### src/rtl/fifo_pkg.sv
// Shared types and width helpers for the parametrised flagged FIFO.
// Parameter validity is checked at elaboration through params_ok().
package fifo_pkg;

  typedef struct packed {
    logic full;
    logic pnding;
    logic almost_full;
    logic almost_empty;
    logic overflow;
    logic underflow;
  } fifo_status_t;

  function automatic int ptr_w(input int depth);
    return $clog2(depth);
  endfunction

  // One extra bit so the count can hold DEPTH itself.
  function automatic int cnt_w(input int depth);
    return $clog2(depth) + 1;
  endfunction

  function automatic bit is_pow2(input int value);
    return (value >= 2) && ((value & (value - 1)) == 0);
  endfunction

  function automatic bit params_ok(input int depth, input int af_lvl, input int ae_lvl);
    return is_pow2(depth)
        && (af_lvl >= 1) && (af_lvl <= depth)
        && (ae_lvl >= 0) && (ae_lvl <= depth - 1);
  endfunction

endpackage

### src/rtl/fifo_flags_if.sv
// Producer/consumer bundle of the flagged FIFO; clock and reset stay plain ports.
interface fifo_flags_if
  import fifo_pkg::*;
#(
  parameter int BITS  = 32,
  parameter int DEPTH = 4
) ();

  logic                      push_i;
  logic [BITS-1:0]           data_i;
  logic                      pop_i;
  logic                      clr_err_i;
  logic [BITS-1:0]           data_o;
  logic                      full_o;
  logic                      pnding_o;
  logic                      almost_full_o;
  logic                      almost_empty_o;
  logic [cnt_w(DEPTH)-1:0]   count_o;
  logic                      overflow_o;
  logic                      underflow_o;

  modport master (
    output push_i, data_i, pop_i, clr_err_i,
    input  data_o, full_o, pnding_o, almost_full_o, almost_empty_o,
           count_o, overflow_o, underflow_o
  );

  modport slave (
    input  push_i, data_i, pop_i, clr_err_i,
    output data_o, full_o, pnding_o, almost_full_o, almost_empty_o,
           count_o, overflow_o, underflow_o
  );

endinterface

### src/rtl/fifo_flags_ctrl.sv
// Pointer, occupancy and flag bookkeeping for fifo_flags_top.
// Everything visible on the status outputs comes straight from registers.
module fifo_flags_ctrl
  import fifo_pkg::*;
#(
  parameter int DEPTH  = 4,
  parameter int AF_LVL = DEPTH - 1,
  parameter int AE_LVL = 1
) (
  input  logic                    clk_i,
  input  logic                    rst_i,
  input  logic                    push_i,
  input  logic                    pop_i,
  input  logic                    clr_err_i,
  output logic                    we_o,
  output logic [ptr_w(DEPTH)-1:0] wr_ptr_o,
  output logic [ptr_w(DEPTH)-1:0] rd_ptr_o,
  output logic [cnt_w(DEPTH)-1:0] count_o,
  output fifo_status_t            status_o
);

  localparam int PW = ptr_w(DEPTH);
  localparam int CW = cnt_w(DEPTH);

  if (!params_ok(DEPTH, AF_LVL, AE_LVL)) begin : g_bad_params
    $error("fifo_flags_ctrl: DEPTH must be a power of two >= 2, AF_LVL in 1..DEPTH, AE_LVL in 0..DEPTH-1");
  end

  logic [PW-1:0] wr_ptr_q, wr_ptr_d;
  logic [PW-1:0] rd_ptr_q, rd_ptr_d;
  logic [CW-1:0] count_q, count_d;
  logic          overflow_q, overflow_d;
  logic          underflow_q, underflow_d;

  logic full, pnding, push_acc, pop_acc;

  assign full   = (count_q == CW'(DEPTH));
  assign pnding = (count_q != '0);

  // NOTE: every signal written here gets a default first, so no path leaves one unassigned and no latch is inferred.
  always_comb begin
    wr_ptr_d    = wr_ptr_q;
    rd_ptr_d    = rd_ptr_q;
    count_d     = count_q;
    overflow_d  = overflow_q;
    underflow_d = underflow_q;

    pop_acc  = pop_i && pnding;
    // A pop on a full FIFO frees the very slot the write pointer aims at.
    push_acc = push_i && (!full || pop_acc);

    if (push_acc) wr_ptr_d = wr_ptr_q + 1'b1;
    if (pop_acc)  rd_ptr_d = rd_ptr_q + 1'b1;

    unique case ({push_acc, pop_acc})
      2'b10:   count_d = count_q + 1'b1;
      2'b01:   count_d = count_q - 1'b1;
      default: count_d = count_q;
    endcase

    // Clear first so a same-cycle error wins over the clear.
    if (clr_err_i)           overflow_d  = 1'b0;
    if (clr_err_i)           underflow_d = 1'b0;
    if (push_i && !push_acc) overflow_d  = 1'b1;
    if (pop_i && !pop_acc)   underflow_d = 1'b1;
  end

  // NOTE: state registers use non-blocking assignments so every flop samples pre-edge values.
  always_ff @(posedge clk_i) begin
    if (!rst_i) begin
      wr_ptr_q    <= '0;
      rd_ptr_q    <= '0;
      count_q     <= '0;
      overflow_q  <= 1'b0;
      underflow_q <= 1'b0;
    end else begin
      wr_ptr_q    <= wr_ptr_d;
      rd_ptr_q    <= rd_ptr_d;
      count_q     <= count_d;
      overflow_q  <= overflow_d;
      underflow_q <= underflow_d;
    end
  end

  assign we_o     = push_acc;
  assign wr_ptr_o = wr_ptr_q;
  assign rd_ptr_o = rd_ptr_q;
  assign count_o  = count_q;

  always_comb begin
    status_o              = '0;
    status_o.full         = full;
    status_o.pnding       = pnding;
    status_o.almost_full  = (count_q >= CW'(AF_LVL));
    status_o.almost_empty = (count_q <= CW'(AE_LVL));
    status_o.overflow     = overflow_q;
    status_o.underflow    = underflow_q;
  end

endmodule

### src/rtl/fifo_flags_top.sv
// First-word-fall-through register-array FIFO with thresholds and sticky error flags.
// Holds the storage and the output mux; bookkeeping lives in fifo_flags_ctrl.
module fifo_flags_top
  import fifo_pkg::*;
#(
  parameter int BITS   = 32,
  parameter int DEPTH  = 4,
  parameter int AF_LVL = DEPTH - 1,
  parameter int AE_LVL = 1
) (
  input  logic         clk_i,
  input  logic         rst_i,
  fifo_flags_if.slave  bus
);

  localparam int PW = ptr_w(DEPTH);
  localparam int CW = cnt_w(DEPTH);

  if (BITS < 1) begin : g_bad_bits
    $error("fifo_flags_top: BITS must be at least 1");
  end

  logic               we;
  logic [PW-1:0]      wr_ptr, rd_ptr;
  logic [CW-1:0]      count;
  fifo_status_t       status;
  logic [BITS-1:0]    mem_q [DEPTH];

  fifo_flags_ctrl #(
    .DEPTH  (DEPTH),
    .AF_LVL (AF_LVL),
    .AE_LVL (AE_LVL)
  ) u_ctrl (
    .clk_i     (clk_i),
    .rst_i     (rst_i),
    .push_i    (bus.push_i),
    .pop_i     (bus.pop_i),
    .clr_err_i (bus.clr_err_i),
    .we_o      (we),
    .wr_ptr_o  (wr_ptr),
    .rd_ptr_o  (rd_ptr),
    .count_o   (count),
    .status_o  (status)
  );

  // NOTE: storage has no reset; stale words are harmless because data_o is gated by the occupancy count.
  always_ff @(posedge clk_i) begin
    if (we) mem_q[wr_ptr] <= bus.data_i;
  end

  assign bus.data_o         = status.pnding ? mem_q[rd_ptr] : '0;
  assign bus.count_o        = count;
  assign bus.full_o         = status.full;
  assign bus.pnding_o       = status.pnding;
  assign bus.almost_full_o  = status.almost_full;
  assign bus.almost_empty_o = status.almost_empty;
  assign bus.overflow_o     = status.overflow;
  assign bus.underflow_o    = status.underflow;

endmodule

### src/flat_wrapper.sv
// flat-port wrapper written by rule: the top's interface ports become plain ports
module fifo_flags_top_flat import fifo_pkg::*;
#(
  parameter int BITS   = 32,
  parameter int DEPTH  = 4,
  parameter int AF_LVL = DEPTH - 1,
  parameter int AE_LVL = 1
)
  (clk_i, rst_i, bus_push_i, bus_data_i, bus_pop_i, bus_clr_err_i, bus_data_o, bus_full_o, bus_pnding_o, bus_almost_full_o, bus_almost_empty_o, bus_count_o, bus_overflow_o, bus_underflow_o);
  fifo_flags_if #(.BITS(BITS), .DEPTH(DEPTH)) bus_i ();
  input  logic clk_i;
  input  logic rst_i;
  input wire logic [$bits(bus_i.push_i)-1:0] bus_push_i;
  input wire logic [$bits(bus_i.data_i)-1:0] bus_data_i;
  input wire logic [$bits(bus_i.pop_i)-1:0] bus_pop_i;
  input wire logic [$bits(bus_i.clr_err_i)-1:0] bus_clr_err_i;
  output wire logic [$bits(bus_i.data_o)-1:0] bus_data_o;
  output wire logic [$bits(bus_i.full_o)-1:0] bus_full_o;
  output wire logic [$bits(bus_i.pnding_o)-1:0] bus_pnding_o;
  output wire logic [$bits(bus_i.almost_full_o)-1:0] bus_almost_full_o;
  output wire logic [$bits(bus_i.almost_empty_o)-1:0] bus_almost_empty_o;
  output wire logic [$bits(bus_i.count_o)-1:0] bus_count_o;
  output wire logic [$bits(bus_i.overflow_o)-1:0] bus_overflow_o;
  output wire logic [$bits(bus_i.underflow_o)-1:0] bus_underflow_o;
  assign bus_i.push_i = bus_push_i;
  assign bus_i.data_i = bus_data_i;
  assign bus_i.pop_i = bus_pop_i;
  assign bus_i.clr_err_i = bus_clr_err_i;
  assign bus_data_o = bus_i.data_o;
  assign bus_full_o = bus_i.full_o;
  assign bus_pnding_o = bus_i.pnding_o;
  assign bus_almost_full_o = bus_i.almost_full_o;
  assign bus_almost_empty_o = bus_i.almost_empty_o;
  assign bus_count_o = bus_i.count_o;
  assign bus_overflow_o = bus_i.overflow_o;
  assign bus_underflow_o = bus_i.underflow_o;
  fifo_flags_top #(.BITS(BITS), .DEPTH(DEPTH), .AF_LVL(AF_LVL), .AE_LVL(AE_LVL)) u_core (.clk_i(clk_i), .rst_i(rst_i), .bus(bus_i));
endmodule
### config.mk
export PLATFORM = asap7
export DESIGN_NAME = fifo_flags_top_flat
export DESIGN_NICKNAME = d
export VERILOG_FILES = /design/src/rtl/fifo_pkg.sv /design/src/rtl/fifo_flags_if.sv /design/src/rtl/fifo_flags_ctrl.sv /design/src/rtl/fifo_flags_top.sv /design/src/flat_wrapper.sv
export SDC_FILE = /design/constraint.sdc
export NUM_CORES = 1
export LEC_CHECK = 0
export ABC_AREA = 1
export CORE_MARGIN = 2
export CORE_UTILIZATION = 41
export CORNER = BC
export CTS_CLUSTER_SIZE = 20
export DETAILED_ROUTE_END_ITERATION = 7
export DONT_BUFFER_PORTS = 1
export GPL_ROUTABILITY_DRIVEN = 0
export GPL_TIMING_DRIVEN = 0
export PLACE_DENSITY_LB_ADDON = 0.3
export SLEW_MARGIN = 20
export SYNTH_ARGS = -nofsm -noshare
export SYNTH_HDL_FRONTEND = slang
export SYNTH_HIERARCHICAL = 1
export SYNTH_MINIMUM_KEEP_SIZE = 0
export SYNTH_SLANG_ARGS = --single-unit
### constraint.sdc
# times in ps, capacitances in fF
create_clock -name clk_i -period 268 [get_ports clk_i]
set_input_delay 53.6 -clock clk_i [delete_from_list [all_inputs] [get_ports clk_i]]
set_output_delay 53.6 -clock clk_i [all_outputs]
set_load 2 [all_outputs]
==> summary.txt, run 1 <==
Floorplanning
  – Die span in y: 20.7 um
  – Effective utilization at floorplan: 41.7%
  – Number of cell rows: 61
  – Core box area: 273 um^2
  – Number of ports placed on the die boundary: 78
  – Chip width: 20.7 um
  – Overall die area: 427 um^2

STA
  – FMAX: 3860 MHz
  – Min Hold Slack: 2.01 ps
  – Final setup fails: 0
  – Worst slew margin: 81.3%
  – Clock skew: 3.47 ps
  – Tightest Pin Transition: 59.9 ps
  – Fin. max-slew vios: 0
  – RSZ-0062 raised after global routing: true
  – Post-route clock period utilization: 96.7%
  – Min cycle time layout: 259 ps
  – Final Hold Violating Endpoints: 0

Routing
  – Final routed wirelength across all metal layers: 2370 um
  – Count of antenna-violating nets left after detailed routing: 0
  – Routed via count: 7363
  – Via-per-instance ratio: 6.65
  – Drt drc: 0
  – Uppermost signal routing layer after detailed routing: M5
  – Sum of M3 wire segment lengths after detailed routing: 1170 um
  – Post-detailed-route wirelength per cell: 2.14 um
  – Amount of wire on M4 after detailed routing: 168 um
  – First-iteration detailed-routing DRC count: 72
  – Router iterations before antenna repair: 4
  – Post-route M2 wirelength: 961 um

Placed design
  – DPL Wire Length: 1690 um
  – Quantity of I/O buffers inserted on ports: 0

Yosys
  – Flops & latches, synth: 137
  – Post-synthesis instance area: 114 um^2
  – Synth top area cells: DFFHQNx1_ASAP7_75t_R 35%, OAI21x1_ASAP7_75t_R 30%, AOI21x1_ASAP7_75t_R 7.1%
  – Synthesized netlist cell count: 921
  – Fraction of synthesized cell area taken by the top area cell type: 35.1%
  – Yosys warns: 34
  – Average footprint of a synthesized cell: 0.124 um^2
  – Post-synthesis sequential area ratio: 35.1%
  – Number of nets in the synthesized netlist: 958
  – Dominant cell type by area after synthesis: DFFHQNx1_ASAP7_75t_R
  – Number of different library cells in the post-synthesis netlist: 24

Clock network
  – Worst-Skew Late Latency: 62 ps
  – Clock root buffer master: BUFx4_ASAP7_75t_R
  – Max clock buf depth: 2
  – Clock-pin slew on the worst setup and hold paths: 13 ps
  – Clock tree from TritonCTS: done
  – Inserted Clock Buffers: 17
  – CTS Sinks: 137
  – CTS H-tree lvls: 4

Final layout
  – Share of post-route cells with drive strength above 1: 16.4%
  – Antenna cell count: 0
  – Filler instances: 1475
  – Post-layout utilization of the core: 46.5%
  – Area growth from synthesis to layout: 11.7%
  – # nets final: 1010

Hold path
  – Path category of the worst min-delay check: primary input to flop

Global routing
  – Final global-route overflow total: 0
  – Vias in the first global route: 6714
  – Wire length of the first global-routing pass: 3640 um
  – Pin count of the biggest net entering global routing: 17
  – All-Layer GR Usage: 6.79%

Status
  – Run status: finished, final reports clean

Run
  – Number of maximum-capacitance constraint violations: 0

Worst setup path
  – Type of destination of the critical path: output port
  – Critical path class: flop to output port
  – Arr. time, crit path: 205 ps
  – Startpoint Class: flop
  – Required time of the worst setup path: 214 ps
  – Reg-to-reg setup timing slack: 55 ps
  – Critical Path Fanout Max: 10

Pwr
  – Leakage power: 73.9 nW
  – Power per cell area: 33900 nW/um^2
  – Max IR drop VDD: 7.81 mV
## what timing repair did
| action | CTS | global route |
|---|---|---|
| hold endpoints to repair | 9 | 42 |
| resized for setup | 38 | 15 |
| endpoints found under the setup margin | 32 | 32 |
| setup buffers | 3 | 6 |
| cloned | 2 | 1 |
| hold buffers | 4 | 17 |
| pin swaps | 0 | 1 |
## synthesized netlist by cell type (all sizes together)
cell,n
XOR2,3
DFFHQN,137
BUF,71
AND2,2
OAI21,295
AND3,2
OR2,2
AO21,4
NAND2,74
NOR2,79
INV,180
AOI21,69
NOR3,1
OA21,2
## through the flow
| stage | instances | power [mW] | area (um^2) | setup TNS [ps] | worst slack [ps] |
|---|---|---|---|---|---|
| final | 1107 | 4.31 | 127 | 0 | 8.97 |
| after global placement | 1043 | 3.35 | 117 | 0 | 10.8 |
| after global routing | 1107 | 4.47 | 127 | -10.9 | -1.93 |
| after floorplan | 921 | 3.18 | 114 | 0 | 39.3 |
| after detailed placement | 1043 | 3.36 | 117 | 0 | 10.6 |
| after CTS | 1083 | 4.27 | 125 | 0 | 0.920 |
## kinds of logic after synthesis
group                  Yosys count  share of synthesized area (%)
buffers and inverters          251                           13.9
AO/OA/AOI/OAI                  370                           37.8
flip-flops                     137                           35.1
XOR/XNOR                         3                          0.436
AND/OR/NAND/NOR                160                           12.7
## where the power goes
| part | internal [mW] | total (mW) | switching, mW |
|---|---|---|---|
| registers | 1.36 | 1.59 | 0.229 |
| logic | 0.712 | 1.89 | 1.18 |
| clock network | 0.487 | 0.836 | 0.349 |
## area by class of cell
| class | instances | area, um^2 | share of cell area [%] |
|---|---|---|---|
| Multi-Input combinational cell | 533 | 58.1 | 45.7 |
| Sequential cell | 137 | 40.0 | 31.5 |
| Buffer | 71 | 8.88 | 6.99 |
| Inverter | 180 | 8.11 | 6.38 |
| Clock buffer | 21 | 4.39 | 3.45 |
| Tap cell | 122 | 3.56 | 2.80 |
| Timing Repair Buffer | 33 | 2.84 | 2.24 |
| Clock inverter | 10 | 1.18 | 0.930 |
## sequential cells by signal, summed over array words and instances, names as in the netlist
| register | cells |
|---|---|
| u_core/u_ctrl/wr_ptr_o | 2 |
| u_core/u_ctrl/underflow_q | 1 |
| u_core/mem_q | 128 |
| u_core/u_ctrl/rd_ptr_o | 2 |
| u_core/u_ctrl/overflow_q | 1 |
| u_core/u_ctrl/count_o | 3 |
## final timing paths
| check | cells past startpoint | startpoint | endpoint |
|---|---|---|---|
| worst max-delay path | 6 | u_core/u_ctrl/rd_ptr_o[0] | bus_data_o[31] |
| worst max register to register | 9 | u_core/u_ctrl/count_o[0] | u_core/mem_q[2][22] |
| worst min register to register | 3 | u_core/mem_q[2][11] | u_core/mem_q[2][11] |
| worst min-delay path | 2 | bus_data_i[29] | u_core/mem_q[3][29] |
## cell usage in the layout (no fill, tap or decap), types with 8 or more instances in the layout
master                instances
AOI21x1_ASAP7_75t_R          69
BUFx12f_ASAP7_75t_R           8
BUFx10_ASAP7_75t_R           16
OAI21x1_ASAP7_75t_R         295
BUFx2_ASAP7_75t_R            26
INVx1_ASAP7_75t_R           172
NAND2x1_ASAP7_75t_R          69
BUFx4f_ASAP7_75t_R           26
DFFHQNx1_ASAP7_75t_R        134
NOR2x1_ASAP7_75t_R           76
BUFx3_ASAP7_75t_R            30
BUFx6f_ASAP7_75t_R           15
## critical path, cell delays in order, from the launching register on
cell and delay, ps:
DFFHQNx1_ASAP7_75t_R 41, INVx2_ASAP7_75t_R 13, BUFx4f_ASAP7_75t_R 23, BUFx4f_ASAP7_75t_R 25
NOR2x1_ASAP7_75t_R 12, OAI21x1_ASAP7_75t_R 12, AOI21x1_ASAP7_75t_R 13
## routing by layer
| layer | global-route usage (%) | vias to the layer above |
|---|---|---|
| M7 | 0 | - |
| M6 | 0 | 0 |
| M5 | 1.70 | 0 |
| M4 | 2.24 | 71 |
| M3 | 13.9 | 290 |
| M2 | 15.1 | 4004 |
| M1 | - | 2998 |
Power figures use the tool's default switching activity.
==> inputs of run 2 (changes only) <==
--- a/config.mk
+++ b/config.mk
@@ -7,7 +7,7 @@
 export LEC_CHECK = 0
 export ABC_AREA = 1
 export CORE_MARGIN = 2
-export CORE_UTILIZATION = 41
+export CORE_UTILIZATION = 64
 export CORNER = BC
 export CTS_CLUSTER_SIZE = 20
 export DETAILED_ROUTE_END_ITERATION = 7
==> constraint.sdc (replaced) <==
# times in ps, capacitances in fF
create_clock -name clk_i -period 268 [get_ports clk_i]
set_input_delay 40.2 -clock clk_i [delete_from_list [all_inputs] [get_ports clk_i]]
set_output_delay 40.2 -clock clk_i [all_outputs]
set_load 2 [all_outputs]
==> run 2 against run 1 <==
Effect of this change: non-clock buffer count grew 48; routed wire length shrank 5.8%; core utilization grew 29 points; fmax shrank 0.13%; sequential share of layout area shrank 0.71 points; hold slack lost 1.4 ps; global-route usage grew 2.4 points; sequential power is essentially flat; die area shrank 30%.
==> summary.txt, run 2 (same netlist as run 1, synthesis figures left out) <==
Status
  – Run status: finished, final reports clean (unchanged)

Pwr
  – Max IR drop VDD: 8.93 mV (was 7.81 mV)
  – Leakage power: 76.2 nW (was 73.9 nW)
  – Power per cell area: 34100 nW/um^2 (was 33900 nW/um^2)

Global routing
  – Pin count of the biggest net entering global routing: 17 (unchanged)
  – Final global-route overflow total: 0 (unchanged)
  – Vias in the first global route: 7279 (was 6714)
  – Wire length of the first global-routing pass: 3580 um (was 3640 um)
  – All-Layer GR Usage: 9.18% (was 6.79%)

Routing
  – Drt drc: 0 (unchanged)
  – Count of antenna-violating nets left after detailed routing: 0 (unchanged)
  – Final routed wirelength across all metal layers: 2230 um (was 2370 um)
  – Router iterations before antenna repair: 3 (was 4)
  – Via-per-instance ratio: 6.84 (was 6.65)
  – Routed via count: 7730 (was 7363)
  – Post-detailed-route wirelength per cell: 1.98 um (was 2.14 um)
  – First-iteration detailed-routing DRC count: 66 (was 72)

Placed design
  – Pre-CTS setup slack: 28.6 ps (was 10.6 ps)
  – Quantity of I/O buffers inserted on ports: 0 (unchanged)
  – DPL Wire Length: 1560 um (was 1690 um)

Worst setup path
  – Type of destination of the critical path: output port (unchanged)
  – Required time of the worst setup path: 228 ps (was 214 ps)
  – Depth of the worst register-to-register path: 9 (unchanged)
  – Startpoint Class: flop (unchanged)
  – Arr. time, crit path: 219 ps (was 205 ps)
  – Critical Path Fanout Max: 10 (unchanged)
  – Critical path class: flop to output port (unchanged)

Clock network
  – Clock-pin slew on the worst setup and hold paths: 12 ps (was 13 ps)
  – Max clock buf depth: 2 (unchanged)
  – Inserted Clock Buffers: 17 (unchanged)
  – CTS Sinks: 137 (unchanged)
  – Clock root buffer master: BUFx4_ASAP7_75t_R (unchanged)
  – CTS H-tree lvls: 4 (unchanged)
  – Worst-Skew Late Latency: 62 ps (about the same)
  – Clock tree from TritonCTS: done (unchanged)

STA
  – Setup slack after layout: 8.65 ps (was 8.97 ps)
  – Post-route clock period utilization: 96.8% (was 96.7%)
  – Final Hold Violating Endpoints: 0 (unchanged)
  – FMAX: 3860 MHz (about the same)
  – Final setup fails: 0 (unchanged)
  – Fin. max-slew vios: 0 (unchanged)
  – RSZ-0062 raised after global routing: false (was true)
  – Worst slew margin: 81.0% (was 81.3%)
  – Tightest Pin Transition: 60.9 ps (was 59.9 ps)
  – Min cycle time layout: 259 ps (about the same)
  – TNS Setup: 0 ps (unchanged)
  – Clock skew: 3.30 ps (was 3.47 ps)

Run
  – Number of maximum-capacitance constraint violations: 0 (unchanged)

Final layout
  – Most common cell after layout, fill and taps aside: OAI21x1_ASAP7_75t_R (unchanged)
  – Commonest cells after routing, fill and taps aside: 295 x OAI21x1_ASAP7_75t_R, 173 x INVx1_ASAP7_75t_R, 134 x DFFHQNx1_ASAP7_75t_R (was 295 x OAI21x1_ASAP7_75t_R, 172 x INVx1_ASAP7_75t_R, 134 x DFFHQNx1_ASAP7_75t_R)
  – Share of post-route cells with drive strength above 1: 20.2% (was 16.4%)
  – Flip-flop count of the largest register, all copies and words added: 128 (unchanged)
  – Filler instances: 891 (was 1475)
  – Antenna cell count: 0 (unchanged)
  – Area growth from synthesis to layout: 14.2% (was 11.7%)
  – # nets final: 1058 (was 1010)
  – Register name with the most flops: u_core/mem_q (unchanged)

Floorplanning
  – Core box area: 171 um^2 (was 273 um^2)
  – Number of cell rows: 48 (was 61)
  – Overall die area: 300 um^2 (was 427 um^2)
  – Chip width: 17.3 um (was 20.7 um)
  – Die span in y: 17.3 um (was 20.7 um)
  – Number of ports placed on the die boundary: 78 (unchanged)
  – Effective utilization at floorplan: 66.4% (was 41.7%)

Hold path
  – Hold Path Stages: 3 (was 2)
  – Path category of the worst min-delay check: primary input to flop (unchanged)
-- run 2: changes by cell type in the layout (fill, tap and decap cells not counted), sizes merged --
cell	change
BUF	+55
INV	-5
CKINVDC	-1
-- run 2: critical path, stage by stage, from the launching register on --
cell and delay (ps):
DFFHQNx1_ASAP7_75t_R 43, INVx1_ASAP7_75t_R 20, BUFx4f_ASAP7_75t_R 24, BUFx3_ASAP7_75t_R 26
NOR2x1_ASAP7_75t_R 14, OAI21x1_ASAP7_75t_R 12, AOI21x1_ASAP7_75t_R 11
-- run 2: through the flow --
step | cell area (um^2) | cells | hold slack [ps] | utilization (%) | power (mW)
global placement | 117 | 1017 | 44.2 | 68.0 | 3.33
detailed placement | 117 | 1017 | 44.5 | 68.0 | 3.35
global route | 130 | 1130 | 0.0992 | 75.8 | 4.58
floorplan | 114 | 921 | 43.7 | - | 3.18
CTS | 129 | 1122 | 0.00463 | 75.2 | 4.40
finish | 130 | 1130 | 0.612 | 75.8 | 4.43
-- run 2: timing repair --
| item | in CTS | in global routing |
|---|---|---|
| resized for setup | 12 | 15 |
| hold buffers | 71 | 7 |
| gates cloned | 0 | 1 |
| setup endpoints to repair | 30 | 31 |
| endpoints found under the hold margin | 135 | 19 |
| setup buffers | 2 | 0 |
-- run 2: routing by layer --
layer | track usage (%) | wire length (um)
M2 | 20.2 | 837
M3 | 19.1 | 1140
M4 | 2.94 | 195
M5 | 2.19 | 62
M6 | 0 | 0
M7 | 0 | 0
-- run 2: layout make-up --
| type | count | area (um^2) | share of cell area [%] |
|---|---|---|---|
| Clock buffer | 28 | 6.49 | 4.99 |
| Buffer | 71 | 8.38 | 6.45 |
| Multi-Input combinational cell | 533 | 58.0 | 44.6 |
| Sequential cell | 137 | 40.0 | 30.8 |
| Timing Repair Buffer | 81 | 6.01 | 4.62 |
| Inverter | 180 | 8.05 | 6.19 |
| Clock inverter | 4 | 0.292 | 0.224 |
| Tap cell | 96 | 2.80 | 2.15 |
-- run 2: where the power goes --
part           switching, mW  internal (mW)
Sequential             0.233           1.36
Clock                  0.329          0.692
Combinational           1.16          0.659
-- run 2: final timing paths --
check	start	endpoint	slack, ps
worst max-delay path	u_core/u_ctrl/rd_ptr_o[0]	bus_data_o[4]	9
worst min-delay path	bus_data_i[12]	u_core/mem_q[0][12]	0.6
worst max register to register	u_core/u_ctrl/count_o[0]	u_core/mem_q[3][21]	58
worst min register to register	u_core/mem_q[0][26]	u_core/mem_q[0][26]	45
